--- config.mk ---
export PLATFORM = asap7
export DESIGN_NAME = overture_cpu_p_flat
export DESIGN_NICKNAME = d
export VERILOG_FILES = /design/src/rtl/overture_cpu_p_if.sv /design/src/rtl/overture_cpu_p.sv /design/src/flat_wrapper.sv
export SDC_FILE = /design/constraint.sdc
export NUM_CORES = 2
export LEC_CHECK = 0
export ABC_AREA = 1
export BUFFER_PORTS_ARGS = -buffer_cell BUFx4_ASAP7_75t_R
export CELL_PAD_IN_SITES_DETAIL_PLACEMENT = 1
export CELL_PAD_IN_SITES_GLOBAL_PLACEMENT = 1
export CORE_UTILIZATION = 45
export CORNER = WC
export DETAILED_ROUTE_END_ITERATION = 10
export PLACE_DENSITY_LB_ADDON = 0.25
export SLEW_MARGIN = 20
export SYNTH_ARGS = -nofsm -noshare
export SYNTH_HDL_FRONTEND = slang
export SYNTH_SLANG_ARGS = --single-unit
--- constraint.sdc ---
# times in ps, capacitances in fF
create_clock -name clk -period 1660 [get_ports clk]
set_input_delay 166 -clock clk [delete_from_list [all_inputs] [get_ports clk]]
set_output_delay 166 -clock clk [all_outputs]
set_load 2 [all_outputs]
--- src/rtl/overture_cpu_p_if.sv ---
// I/O bundle of the Overture core: program RAM write port plus the
// valid/ready input channel and the strobed output channel.
interface overture_cpu_p_if #(
  parameter int DATA_W = 8,
  parameter int PC_W   = 8
);
  logic              prog_we;
  logic [PC_W-1:0]   prog_addr;
  logic [7:0]        prog_data;
  logic [DATA_W-1:0] in_port;
  logic              in_valid;
  logic              in_ready;
  logic [DATA_W-1:0] out_port;
  logic              out_valid;

  modport master (
    output prog_we, prog_addr, prog_data, in_port, in_valid,
    input  in_ready, out_port, out_valid
  );

  modport slave (
    input  prog_we, prog_addr, prog_data, in_port, in_valid,
    output in_ready, out_port, out_valid
  );
endinterface

--- src/rtl/overture_cpu_p.sv ---
// Parametrised single-cycle Overture core with program RAM and handshaked I/O.
// Optional single-step execution via `define OVERTURE_STEP_EN (adds the step port).
module overture_cpu_p #(
  parameter int DATA_W     = 8,
  parameter int PROG_DEPTH = 256,
  localparam int PC_W      = $clog2(PROG_DEPTH)
) (
  input  logic              clk,
  input  logic              reset,
  input  logic              run,
`ifdef OVERTURE_STEP_EN
  input  logic              step,
`endif
  overture_cpu_p_if.slave   bus,
  output logic [PC_W-1:0]   pc,
  output logic [7:0]        instr_debug,
  output logic              stalled,
  output logic [DATA_W-1:0] r0_out,
  output logic [DATA_W-1:0] r1_out,
  output logic [DATA_W-1:0] r2_out,
  output logic [DATA_W-1:0] r3_out,
  output logic [DATA_W-1:0] r4_out,
  output logic [DATA_W-1:0] r5_out
);

  localparam logic [1:0] OP_IMM  = 2'd0;
  localparam logic [1:0] OP_ALU  = 2'd1;
  localparam logic [1:0] OP_COPY = 2'd2;
  localparam logic [1:0] OP_COND = 2'd3;

  logic [7:0]               mem [PROG_DEPTH];
  logic [7:0]               instr;
  logic [DATA_W-1:0]        regs [6];
  logic [DATA_W-1:0]        regs_nxt [6];
  logic [PC_W-1:0]          pc_nxt;
  logic [DATA_W-1:0]        out_port_nxt;
  logic                     out_valid_nxt;
  logic                     exec;
  logic [2:0]               src;
  logic [2:0]               dst;
  logic                     is_in_copy;
  logic [DATA_W-1:0]        src_val;
  logic signed [DATA_W-1:0] r3_s;

  function automatic logic [DATA_W-1:0] alu(input logic [2:0] op,
                                            input logic [DATA_W-1:0] a,
                                            input logic [DATA_W-1:0] b);
    case (op)
      3'd0:    return a | b;
      3'd1:    return ~(a & b);
      3'd2:    return ~(a | b);
      3'd3:    return a & b;
      3'd4:    return a + b;
      3'd5:    return a - b;
      3'd6:    return a ^ b;
      default: return ~(a ^ b);
    endcase
  endfunction

  function automatic logic cond_met(input logic [2:0] c,
                                    input logic signed [DATA_W-1:0] v);
    logic z;
    logic n;
    z = (v == '0);
    n = v[DATA_W-1];
    case (c)
      3'd0:    return 1'b0;
      3'd1:    return z;
      3'd2:    return n;
      3'd3:    return n | z;
      3'd4:    return 1'b1;
      3'd5:    return ~z;
      3'd6:    return ~n;
      default: return ~n & ~z;
    endcase
  endfunction

  // Jump target: r0 truncated or zero-extended to the pc width.
  function automatic logic [PC_W-1:0] to_pc(input logic [DATA_W-1:0] v);
    logic [PC_W+DATA_W-1:0] w;
    w = {{PC_W{1'b0}}, v};
    return w[PC_W-1:0];
  endfunction

  function automatic logic [DATA_W-1:0] imm_ext(input logic [5:0] k);
    logic [DATA_W+5:0] w;
    w = {{DATA_W{1'b0}}, k};
    return w[DATA_W-1:0];
  endfunction

  always_ff @(posedge clk) begin
    if (bus.prog_we) mem[bus.prog_addr] <= bus.prog_data;
  end

  assign instr       = mem[pc];
  assign instr_debug = instr;

`ifdef OVERTURE_STEP_EN
  assign exec = run | step;
`else
  assign exec = run;
`endif

  assign src          = instr[5:3];
  assign dst          = instr[2:0];
  assign r3_s         = $signed(regs[3]);
  assign is_in_copy   = (instr[7:6] == OP_COPY) && (src == 3'd6);
  assign stalled      = run & is_in_copy & ~bus.in_valid;
  assign bus.in_ready = exec & is_in_copy & bus.in_valid & ~reset;

  always_comb begin
    src_val = '0;
    if (src == 3'd6) src_val = bus.in_port;
    for (int i = 0; i < 6; i++) begin
      if (src == 3'(i)) src_val = regs[i];
    end
  end

  always_comb begin
    regs_nxt      = regs;
    pc_nxt        = pc;
    out_port_nxt  = bus.out_port;
    out_valid_nxt = 1'b0;
    if (exec) begin
      pc_nxt = pc + 1'b1;
      case (instr[7:6])
        OP_IMM:  regs_nxt[0] = imm_ext(instr[5:0]);
        OP_ALU:  regs_nxt[3] = alu(instr[2:0], regs[1], regs[2]);
        OP_COPY: begin
          // An input copy without a word holds pc so the same instruction retries.
          if (is_in_copy && !bus.in_valid) begin
            pc_nxt = pc;
          end else if (dst == 3'd6) begin
            out_port_nxt  = src_val;
            out_valid_nxt = 1'b1;
          end else begin
            for (int i = 0; i < 6; i++) begin
              if (dst == 3'(i)) regs_nxt[i] = src_val;
            end
          end
        end
        default: begin
          if (cond_met(instr[2:0], r3_s)) pc_nxt = to_pc(regs[0]);
        end
      endcase
    end
  end

  // Architectural state update
  always_ff @(posedge clk or posedge reset) begin
    if (reset) begin
      pc            <= '0;
      bus.out_port  <= '0;
      bus.out_valid <= 1'b0;
      for (int i = 0; i < 6; i++) regs[i] <= '0;
    end else begin
      pc            <= pc_nxt;
      bus.out_port  <= out_port_nxt;
      bus.out_valid <= out_valid_nxt;
      regs          <= regs_nxt;
    end
  end

  assign r0_out = regs[0];
  assign r1_out = regs[1];
  assign r2_out = regs[2];
  assign r3_out = regs[3];
  assign r4_out = regs[4];
  assign r5_out = regs[5];

endmodule

--- src/flat_wrapper.sv ---
// flat-port wrapper written by rule: the top's interface ports become plain ports
module overture_cpu_p_flat 
#(
  parameter int DATA_W     = 8,
  parameter int PROG_DEPTH = 256,
  localparam int PC_W      = $clog2(PROG_DEPTH)
)
  (clk, reset, run, pc, instr_debug, stalled, r0_out, r1_out, r2_out, r3_out, r4_out, r5_out, bus_prog_we, bus_prog_addr, bus_prog_data, bus_in_port, bus_in_valid, bus_in_ready, bus_out_port, bus_out_valid);
  overture_cpu_p_if #(.DATA_W(DATA_W), .PC_W(8)) bus_i ();
  input  logic clk;
  input  logic reset;
  input  logic run;
  output logic [PC_W-1:0] pc;
  output logic [7:0] instr_debug;
  output logic stalled;
  output logic [DATA_W-1:0] r0_out;
  output logic [DATA_W-1:0] r1_out;
  output logic [DATA_W-1:0] r2_out;
  output logic [DATA_W-1:0] r3_out;
  output logic [DATA_W-1:0] r4_out;
  output logic [DATA_W-1:0] r5_out;
  input wire logic [$bits(bus_i.prog_we)-1:0] bus_prog_we;
  input wire logic [$bits(bus_i.prog_addr)-1:0] bus_prog_addr;
  input wire logic [$bits(bus_i.prog_data)-1:0] bus_prog_data;
  input wire logic [$bits(bus_i.in_port)-1:0] bus_in_port;
  input wire logic [$bits(bus_i.in_valid)-1:0] bus_in_valid;
  output wire logic [$bits(bus_i.in_ready)-1:0] bus_in_ready;
  output wire logic [$bits(bus_i.out_port)-1:0] bus_out_port;
  output wire logic [$bits(bus_i.out_valid)-1:0] bus_out_valid;
  assign bus_i.prog_we = bus_prog_we;
  assign bus_i.prog_addr = bus_prog_addr;
  assign bus_i.prog_data = bus_prog_data;
  assign bus_i.in_port = bus_in_port;
  assign bus_i.in_valid = bus_in_valid;
  assign bus_in_ready = bus_i.in_ready;
  assign bus_out_port = bus_i.out_port;
  assign bus_out_valid = bus_i.out_valid;
  overture_cpu_p #(.DATA_W(DATA_W), .PROG_DEPTH(PROG_DEPTH)) u_core (.clk(clk), .reset(reset), .run(run), .bus(bus_i), .pc(pc), .instr_debug(instr_debug), .stalled(stalled), .r0_out(r0_out), .r1_out(r1_out), .r2_out(r2_out), .r3_out(r3_out), .r4_out(r4_out), .r5_out(r5_out));
endmodule
--- asap7_excerpts/config.mk ---
# From asap7/config.mk (excerpt)
# The design's config.mk overrides what is set with ?=.
export DONT_USE_CELLS          = *x1p*_ASAP7* *xp*_ASAP7*
export DONT_USE_CELLS          += SDF* ICG*
export IO_PLACER_H             ?= M4
export IO_PLACER_V             ?= M5
export MIN_ROUTING_LAYER       ?= M2
export MIN_CLK_ROUTING_LAYER   ?= M4
export MAX_ROUTING_LAYER       ?= M7
--- asap7_excerpts/tech.lef ---
# From asap7/lef/asap7_tech_1x_201209.lef (excerpt)
LAYER M1
  TYPE ROUTING ;
  DIRECTION VERTICAL ;
  PITCH 0.036 ;
  WIDTH 0.018 ;
END M1
LAYER M2
  TYPE ROUTING ;
  DIRECTION HORIZONTAL ;
  WIDTH 0.018 ;
  PITCH 0.045 0.036 ;
END M2
LAYER M3
  TYPE ROUTING ;
  DIRECTION VERTICAL ;
  PITCH 0.036 ;
  WIDTH 0.018 ;
END M3
LAYER M4
  TYPE ROUTING ;
  DIRECTION HORIZONTAL ;
  PITCH 0.048 ;
  WIDTH 0.024 ;
END M4
LAYER M5
  TYPE ROUTING ;
  DIRECTION VERTICAL ;
  PITCH 0.048 ;
  WIDTH 0.024 ;
END M5
LAYER M6
  TYPE ROUTING ;
  DIRECTION HORIZONTAL ;
  PITCH 0.064 ;
  WIDTH 0.032 ;
END M6
LAYER M7
  TYPE ROUTING ;
  DIRECTION VERTICAL ;
  PITCH 0.064 ;
  WIDTH 0.032 ;
  TYPE ROUTING ;
  DIRECTION VERTICAL ;
END M7
# From asap7/lef/asap7sc7p5t_28_R_1x_220121a.lef (excerpt)
SITE asap7sc7p5t
  CLASS CORE ;
  SIZE 0.054 BY 0.270 ;
END asap7sc7p5t
--- asap7_excerpts/setRC.tcl ---
# From asap7/setRC.tcl (excerpt)
# kohm/um and fF/um, for estimates until the routed wires are extracted.
set_layer_rc -layer M2 -resistance 4.62311E-02 -capacitance 1.84542E-01
set_layer_rc -layer M3 -resistance 3.63251E-02 -capacitance 1.53955E-01
set_layer_rc -layer M4 -resistance 2.03083E-02 -capacitance 1.89434E-01
set_layer_rc -layer M5 -resistance 1.93005E-02 -capacitance 1.71593E-01
set_layer_rc -layer M6 -resistance 1.18619E-02 -capacitance 1.76146E-01
set_layer_rc -layer M7 -resistance 1.25311E-02 -capacitance 1.47030E-01
set_wire_rc -signal -resistance 3.23151E-02 -capacitance 1.73323E-01
set_wire_rc -clock -resistance 5.13971E-02 -capacitance 1.44549E-01
--- asap7_excerpts/cells.lib ---
/* Parts of the Liberty data used for synthesis and timing (excerpt, values as in the source).
   Cells: for some kinds of gate, the type with the most instances after synthesis. Some cells of
   the worst setup path after synthesis are included. Some of that path's arcs have their delay
   table, with only the index points near the path's slews and loads. Where several tables fit an
   arc's edges, the slowest sets its delay; tables that set no delay on this path are left out. All
   files have the units and conditions of the first. Other cells, attributes and tables are omitted.
   */
/* asap7/lib/NLDM/asap7sc7p5t_AO_RVT_SS_nldm_211120.lib.gz */
library (asap7sc7p5t_AO_RVT_SS_nldm_211120) {
  delay_model : table_lookup;
  capacitive_load_unit (1,ff);
  leakage_power_unit : "1pW";
  time_unit : "1ps";
  voltage_unit : "1V";
  nom_temperature : 100;
  nom_voltage : 0.63;
  operating_conditions (PVT_0P63V_100C) {
    process : 1;
    temperature : 100;
    voltage : 0.63;
  }
  lu_table_template (delay_template_7x7_x1) {
    variable_1 : input_net_transition;
    variable_2 : total_output_net_capacitance;
  }
  cell (AO21x1_ASAP7_75t_R) {
    area : 0.08748;
    leakage_power () {
      value : 1595.57;
    }
    pin (Y) {
      direction : output;
      function : "(A1 * A2) + (B)";
    }
    pin (A1) {
      direction : input;
      capacitance : 0.514506;
    }
    pin (A2) {
      direction : input;
      capacitance : 0.528252;
    }
    pin (B) {
      direction : input;
      capacitance : 0.529141;
    }
  }
  cell (AOI21x1_ASAP7_75t_R) {
    area : 0.11664;
    pin (Y) {
      direction : output;
      function : "(!A1 * !B) + (!A2 * !B)";
      timing () {
        related_pin : "A1";
        timing_sense : negative_unate;
        timing_type : combinational;
        cell_fall (delay_template_7x7_x1) {
          index_1 ("20, 40, 80");
          index_2 ("0.72, 1.44, 2.88");
          values ( \
            "15.9777, 19.2885, 25.5205", \
            "21.0085, 25.3524, 32.6028", \
            "27.6946, 33.7085, 43.4918" \
          );
        }
      }
    }
    pin (A1) {
      direction : input;
      capacitance : 1.02945;
    }
    pin (A2) {
      direction : input;
      capacitance : 0.885352;
    }
    pin (B) {
      direction : input;
      capacitance : 1.06635;
    }
  }
}
/* asap7/lib/NLDM/asap7sc7p5t_INVBUF_RVT_SS_nldm_220122.lib.gz */
library (asap7sc7p5t_INVBUF_RVT_SS_nldm_211120) {
  lu_table_template (delay_template_7x7_x1) {
    variable_1 : input_net_transition;
    variable_2 : total_output_net_capacitance;
  }
  cell (BUFx3_ASAP7_75t_R) {
    area : 0.08748;
    pin (Y) {
      direction : output;
      function : "A";
      timing () {
        related_pin : "A";
        timing_sense : positive_unate;
        timing_type : combinational;
        cell_fall (delay_template_7x7_x1) {
          index_1 ("20, 40, 80");
          index_2 ("2.88, 5.76, 11.52, 23.04");
          values ( \
            "33.4763, 39.1304, 49.1311, 68.0859", \
            "40.4033, 46.0787, 56.0753, 74.8951", \
            "51.3206, 57.2445, 67.4644, 86.3942" \
          );
        }
      }
    }
    pin (A) {
      direction : input;
      capacitance : 0.587707;
    }
  }
  cell (INVx1_ASAP7_75t_R) {
    area : 0.04374;
    leakage_power () {
      value : 707.158;
    }
    pin (Y) {
      direction : output;
      function : "!A";
    }
    pin (A) {
      direction : input;
      capacitance : 0.578766;
    }
  }
  cell (INVx3_ASAP7_75t_R) {
    area : 0.0729;
    pin (Y) {
      direction : output;
      function : "!A";
      timing () {
        related_pin : "A";
        timing_sense : negative_unate;
        timing_type : combinational;
        cell_rise (delay_template_7x7_x1) {
          index_1 ("80, 160");
          index_2 ("1.44, 2.88, 5.76");
          values ( \
            "21.7425, 29.1648, 40.5314", \
            "28.1855, 38.4913, 54.226" \
          );
        }
      }
    }
    pin (A) {
      direction : input;
      capacitance : 1.64217;
    }
  }
}
/* asap7/lib/NLDM/asap7sc7p5t_OA_RVT_SS_nldm_211120.lib.gz */
library (asap7sc7p5t_OA_RVT_SS_nldm_211120) {
  lu_table_template (delay_template_7x7_x1) {
    variable_1 : input_net_transition;
    variable_2 : total_output_net_capacitance;
  }
  cell (OAI21x1_ASAP7_75t_R) {
    area : 0.11664;
    pin (Y) {
      direction : output;
      function : "(!A1 * !A2) + (!B)";
      timing () {
        related_pin : "A2";
        timing_sense : negative_unate;
        timing_type : combinational;
        cell_rise (delay_template_7x7_x1) {
          index_1 ("10, 20, 40, 80");
          index_2 ("0.72, 1.44");
          values ( \
            "16.3733, 20.9956", \
            "18.913, 23.5581", \
            "23.016, 28.2691", \
            "28.5238, 35.1494" \
          );
        }
      }
    }
    pin (A1) {
      direction : input;
      capacitance : 1.02824;
    }
    pin (A2) {
      direction : input;
      capacitance : 0.874367;
    }
    pin (B) {
      direction : input;
      capacitance : 1.16756;
    }
  }
}
/* asap7/lib/NLDM/asap7sc7p5t_SEQ_RVT_SS_nldm_220123.lib */
library (asap7sc7p5t_SEQ_RVT_SS_nldm_220123) {
  lu_table_template (delay_template_7x7) {
    variable_1 : input_net_transition;
    variable_2 : total_output_net_capacitance;
  }
  cell (DFFASRHQNx1_ASAP7_75t_R) {
    area : 0.37908;
    pin (QN) {
      direction : output;
      function : "IQN";
      timing () {
        related_pin : "CLK";
        timing_sense : non_unate;
        timing_type : rising_edge;
        cell_fall (delay_template_7x7) {
          index_1 ("5, 10");
          index_2 ("5.76, 11.52");
          values ( \
            "124.444, 157.11", \
            "126.286, 158.988" \
          );
        }
      }
    }
    pin (CLK) {
      direction : input;
      capacitance : 0.433982;
    }
    pin (D) {
      direction : input;
      capacitance : 0.527811;
    }
    pin (RESETN) {
      direction : input;
      capacitance : 0.704025;
    }
    pin (SETN) {
      direction : input;
      capacitance : 1.02641;
    }
    ff (IQN,IQNN) {
      clear : "!SETN";
      clocked_on : "CLK";
      next_state : "!D";
      preset : "!RESETN";
    }
  }
  cell (DFFHQNx1_ASAP7_75t_R) {
    area : 0.2916;
    leakage_power () {
      value : 3148.24;
    }
    pin (QN) {
      direction : output;
      function : "IQN";
    }
    pin (CLK) {
      direction : input;
      capacitance : 0.446638;
    }
    pin (D) {
      direction : input;
      capacitance : 0.524726;
    }
    ff (IQN,IQNN) {
      clocked_on : "CLK";
      next_state : "!D";
    }
  }
}
/* asap7/lib/NLDM/asap7sc7p5t_SIMPLE_RVT_SS_nldm_211120.lib.gz */
library (asap7sc7p5t_SIMPLE_RVT_SS_nldm_211120) {
  lu_table_template (delay_template_7x7_x1) {
    variable_1 : input_net_transition;
    variable_2 : total_output_net_capacitance;
  }
  cell (FAx1_ASAP7_75t_R) {
    area : 0.20412;
    pin (CON) {
      direction : output;
      function : "(!A * !B) + (!A * !CI) + (!B * !CI)";
      timing () {
        related_pin : "CI";
        timing_sense : negative_unate;
        timing_type : combinational;
        when : "(A * !B)";
        cell_fall (delay_template_7x7_x1) {
          index_1 ("20, 40");
          index_2 ("0.72, 1.44, 2.88, 5.76");
          values ( \
            "24.8813, 31.3667, 44.2687, 69.6948", \
            "31.6799, 38.2585, 50.8605, 76.6521" \
          );
        }
      }
    }
    pin (SN) {
      direction : output;
      function : "(A * B * !CI) + (A * !B * CI) + (!A * B * CI) + (!A * !B * !CI)";
    }
    pin (A) {
      direction : input;
      capacitance : 1.68142;
    }
    pin (B) {
      direction : input;
      capacitance : 1.83977;
    }
    pin (CI) {
      direction : input;
      capacitance : 1.3961;
    }
  }
  cell (NAND3x1_ASAP7_75t_R) {
    area : 0.16038;
    pin (Y) {
      direction : output;
      function : "(!A) + (!B) + (!C)";
      timing () {
        related_pin : "C";
        timing_sense : negative_unate;
        timing_type : combinational;
        cell_rise (delay_template_7x7_x1) {
          index_1 ("10, 20, 40, 80");
          index_2 ("0.72, 1.44, 2.88, 5.76");
          values ( \
            "22.3286, 27.2082, 36.7622, 55.5866", \
            "25.7117, 30.7018, 40.155, 58.9851", \
            "33.1053, 38.0944, 47.6489, 66.283", \
            "45.269, 51.6593, 62.7538, 81.597" \
          );
        }
      }
    }
    pin (A) {
      direction : input;
      capacitance : 1.2053;
    }
    pin (B) {
      direction : input;
      capacitance : 1.17111;
    }
    pin (C) {
      direction : input;
      capacitance : 1.11928;
    }
  }
  cell (NOR2x1_ASAP7_75t_R) {
    area : 0.08748;
    leakage_power () {
      value : 1352.53;
    }
    pin (Y) {
      direction : output;
      function : "(!A * !B)";
    }
    pin (A) {
      direction : input;
      capacitance : 0.940205;
    }
    pin (B) {
      direction : input;
      capacitance : 0.955654;
    }
  }
}
# --- Cells and area after synthesis, for the excerpt's cell types ---
synth_cell_usage:
  columns: ["lib_cell", "n", "total_area_um2"]
  rows:
  - ["DFFHQNx1", 2048, 597.197]
  - ["NOR2x1", 1927, 168.574]
  - ["INVx1", 1651, 72.215]
  - ["AO21x1", 1611, 140.930]
  - ["OAI21x1", 583, 68.001]
  - ["AOI21x1", 492, 57.387]
  - ["BUFx3", 172, 15.047]
  - ["DFFASRHQNx1", 65, 24.640]
  - ["NAND3x1", 13, 2.085]
  - ["INVx3", 3, 0.219]
  - ["FAx1", 1, 0.204]
  - ["other types (35)", 4240, 414.436]
  - ["total", 12806, 1560.935]

# --- Worst setup path after synthesis, arc by arc ---
# No wires, ideal clock.
synth_launch:
  path_kind: "flip-flop to flip-flop"
  launch_clk_at_ps: 0.0
synth_arcs:
  columns: ["lib_cell", "arc", "edges", "in_slew_ps", "fanout", "output_load_fF", "arc_delay_ps", "t_out_ps"]
  rows:
  - ["DFFASRHQNx1", "CLK to QN", "rise to fall", 0.0, 4, 6.32, 125.8, 125.8]
  - ["INVx3", "A to Y", "fall to rise", 92.1, 8, 4.79, 38.5, 164.3]
  - ["BUFx3", "A to Y", "rise to rise", 47.0, 10, 5.30, 45.0, 209.3]
  - ["BUFx3", "A to Y", "rise to rise", 31.9, 10, 5.25, 40.4, 249.7]
  - ["BUFx3", "A to Y", "rise to rise", 31.3, 10, 7.41, 45.0, 294.7]
  - ["BUFx2", "A to Y", "rise to rise", 41.2, 10, 10.02, 65.7, 360.4]
  - ["AOI21x1", "B to Y", "rise to fall", 76.2, 1, 1.02, 27.7, 388.1]
  - ["OAI21x1", "A1 to Y", "fall to rise", 30.0, 1, 1.02, 24.3, 412.5]
  - ["AOI21x1", "A1 to Y", "rise to fall", 30.5, 1, 0.87, 19.4, 431.9]
  - ["OAI21x1", "A2 to Y", "fall to rise", 24.9, 1, 1.02, 21.9, 453.8]
  - ["AOI21x1", "A1 to Y", "rise to fall", 29.0, 1, 0.87, 19.0, 472.9]
  - ["OAI21x1", "A2 to Y", "fall to rise", 24.5, 1, 1.02, 21.8, 494.7]
  - ["[... 3 more ...]", null, null, null, null, null, null, null]
  - ["BUFx3", "A to Y", "fall to fall", 27.3, 10, 8.97, 47.3, 629.8]
  - ["NAND3x1", "C to Y", "fall to rise", 36.8, 1, 0.92, 33.3, 663.2]
  - ["NAND2x1", "B to Y", "rise to fall", 36.2, 2, 1.45, 21.7, 684.9]
  - ["INVx1", "A to Y", "fall to rise", 24.2, 1, 1.39, 21.1, 706.0]
  - ["FAx1", "CI to CON", "rise to fall", 26.5, 2, 1.60, 35.0, 741.0]
  - ["NAND3x1", "C to Y", "fall to rise", 59.9, 3, 2.34, 51.3, 792.3]
  - ["NOR2x1", "B to Y", "rise to fall", 60.3, 1, 0.87, 25.6, 817.9]
  - ["OAI21x1", "A2 to Y", "fall to rise", 24.6, 2, 1.36, 24.1, 842.0]
  - ["OAI21x1", "A2 to Y", "rise to fall", 33.1, 1, 0.87, 18.3, 860.3]
  - ["OAI21x1", "A2 to Y", "fall to rise", 28.0, 1, 0.92, 22.0, 882.3]
  - ["NAND2x1", "B to Y", "rise to fall", 27.8, 1, 0.88, 16.2, 898.4]
  - ["AOI21x1", "A2 to Y", "fall to rise", 17.4, 1, 0.53, 16.9, 915.3]
synth_path_end:
  arrival_ps: 915.3
  required_ps: 1624.0
  path_slack_ps: 708.6

==> run metrics <==
Achievable Freq=639 MHz; Core Util, Final=47.9%; total global-route track usage=13.8%; placed wire-length estimate=28600 um; clock sink total=2113; required time worst endpoint=1494 ps; detailed-route via count=113000; Ys Warns=1; Worst R2R Start=u_core.pc[1]; synth cell count leaders=DFFHQNx1, NOR2x1, INVx1; Hold WC Path Type=in -> async; syn avg cell area=0.122 um^2; CP top delay family=buffers and inverters; Switch Pwr=1.84 mW; fin crit share=94.2%; CP bufs+invs=6; clock power share=24.8%; GR Overflow Total=0; Setup Fix Bufs, Post-CTS=0; slowest stage delay, CP=127 ps; Clock Latency Late Sink=170 ps; Critical Path Source=u_core.pc[0]; post-synthesis compound-gate area fraction=30.4%; pin count of the biggest net entering global routing=67; Max IR drop VDD=1600 uV; Post-Route WL=44100 um; nature of the critical path endpoint=primary output; Yosys top cell by area=DFFHQNx1; drt first pass iters=5; footprint of the multi-input gates=787 um^2; Worst Tran Pin Value=304 ps; Syn Inst Count=12800; Final nets=12700; Initial Utilization=45.3%; RSZ-0062 raised after global routing=no; First DRT Iteration DRCs=2395; die area=3710 um^2; cell area after synthesis=1560 um^2; IO Port Bufs=103; final-report setup violation count=0; pre-CTS setup slack=279 ps; total core area=3450 um^2; switching share of power=39.2%; Main synth FF type=DFFHQNx1; critical path startpoint category=flop; Hold Buf Count CTS=0; register area=622 um^2; post-synthesis cell type count=46; Worst R2R End=u_core.r3_out[6]; max cap viols=0; # resized after CTS=0; Seq cells post-synth=2113; share of layout cells above drive strength 1=19.7%; via/cell ratio=8.40; area grow syn2layout=5.79%; clock skew=18.2 ps; final setup TNS=0 ps; DR DRC count=0; power per cell area=2850 nW/um^2; Crit Path Category=reg -> out; row count=217; H-Tree Depth=4; IO Count=104; Final GP Congestion=0.589; final setup margin=96.0 ps; most used cell along the critical path=NAND2x2; Leakage=21400 nW; area share of and/or/nand/nor cells after synthesis=19.8%; clock buffer depth=4; register area share after synthesis=39.8%; Reg2Reg Setup Slack=249 ps; Sequential Power Share=29.0%; Crit Path Max Fanout=56; R2R depth=25; cts bufs inserted=135; antenna fix cells=0; Cell Chain, Critical Path=BUFx5 > CKINVDCx14 > BUFx5 > BUFx3 > OA21x2 > OAI21x1 > OA211x2 > OA21x2 > OR3x1 > AO21x1 > AOI21x1 > OAI21x1 > NAND2x2 > INVx2 > NOR2x2 > NAND2x2 > NOR2x2 > NAND2x2 > NOR2x1 > BUFx4; Slew Viols, Final=0; Critical Path End=stalled; Filler cells=22400; status=finished, final reports clean; Slew headroom=4.90%; Die Wd=60.9 um; CTS tree=done; synthesized-area fraction occupied by adder cells=0.0131%; Fin. Hold Viols=0; critical path arrival=1398 ps; Period minus WS final=1564 ps; routed wire length per instance=3.28 um; Pint=2.84 mW; crit path max-delay cell type=BUFx3; root buf cell=BUFx16f; instance count on the critical path=20; xor/xnor cell area share of the yosys netlist=0.165%; clock-pin slew on the worst setup and hold paths=23 ps; top post-synthesis cells by area=DFFHQNx1, NOR2x1, AO21x1; Logic pwr share=46.2%; vias in the first global route=101000; first-pass GRT wire length=63000 um; main combinational cell family by area after synthesis=compound AO/OA/AOI/OAI gates; fraction of registers with async set/reset=3.08%; top-area cell type share of the netlist area=38.3%; Die H=60.9 um; DRT antenna net count=0; most frequent cell after synthesis=DFFHQNx1
cell usage in the layout (no fill, tap or decap), drive strengths merged, types with 84 or more instances in the layout:
cell type and count:
AO221 256, INV 1676, NAND2 1359, AOI21 492, DFFHQN 2048, OAI21 583
OA21 1338, BUF 906, NOR2 1934, AO21 1611, AND2 84
worst reg2reg max path, delay by kind of cell (launching register included):
| family | cells | stage delay, ps |
|---|---|---|
| buf+inv | 6 | 573 |
| compound gates | 11 | 347 |
| fa+ha+maj | 1 | 38 |
| simple gates | 7 | 290 |
| flops | 1 | 128 |
power groups by stage:
stage               registers, mW  logic, mW  clock network, mW
global route                 1.37       2.25               1.21
detailed placement           1.40       2.15                  0
floorplan                    1.38       1.77                  0
global placement             1.40       2.13                  0
CTS                          1.36       2.15               1.17
finish                       1.36       2.17               1.17
sequential cells by signal, indices dropped and copies added (netlist names):
signal and cells:
u_core.r2_out 8, u_core.r4_out 8, u_core.bus.out_port 8, u_core.r3_out 8, u_core.r1_out 8, u_core.bus.out_valid 1, u_core.pc 8, u_core.r0_out 8
u_core.mem 2048, u_core.r5_out 8
logic make-up (layout without fill, tap and decap cells):
family / count (synthesis) / in the layout
other: 1 / 65
adders and majority gates: 1 / 1
buffers and inverters: 2656 / 2584
and+or+nand+nor: 3502 / 3502
DFF: 2113 / 2113
AOI/OAI and AO/OA: 4517 / 4517
xor gates and xnor gates: 16 / 16
worst min-delay path by stage:
stage	to	slack, ps	cells past startpoint
6_report	u_core.r4_out[6]	44	2
5_1_grt	u_core.r4_out[6]	33	2
4_1_cts	u_core.r4_out[6]	18	2
3_5_place_dp	u_core.mem[54][6]	96	2
3_3_place_gp	u_core.mem[144][2]	95	2
2_1_floorplan	u_core.mem[132][0]	94	2
metal layers:
metal	part of all wire [%]	vias to the layer above	global-route usage [%]	routed length, um
M5	1.7	2	1.71	746
M2	39	65100	33.8	17200
M3	49	6392	29.0	21700
M6	0	0	0	0
M7	0	-	0	0
M4	10	524	2.41	4460
M1	-	41000	-	-
through the flow:
stage | std cells | instance area (um^2) | hold slack [ps] | power [mW]
6_report | 13500 | 1650 | 43.9 | 4.70
5_1_grt | 13500 | 1650 | 32.8 | 4.83
4_1_cts | 13200 | 1620 | 18.5 | 4.69
3_5_place_dp | 13000 | 1550 | 95.9 | 3.55
3_3_place_gp | 12800 | 1540 | 95.5 | 3.52
2_1_floorplan | 12900 | 1560 | 93.6 | 3.16
final cells by class:
cell class,instances,share of cell area (%)
tie cells,65,0.172
repair buffers,689,4.63
flip-flops and latches,2113,37.7
multi-input cells,8036,47.6
inverters,1661,4.47
clock inverters,17,0.124
clock buffers,217,4.17
well taps,653,1.15
Note: power is estimated with default switching activity, not from simulation.
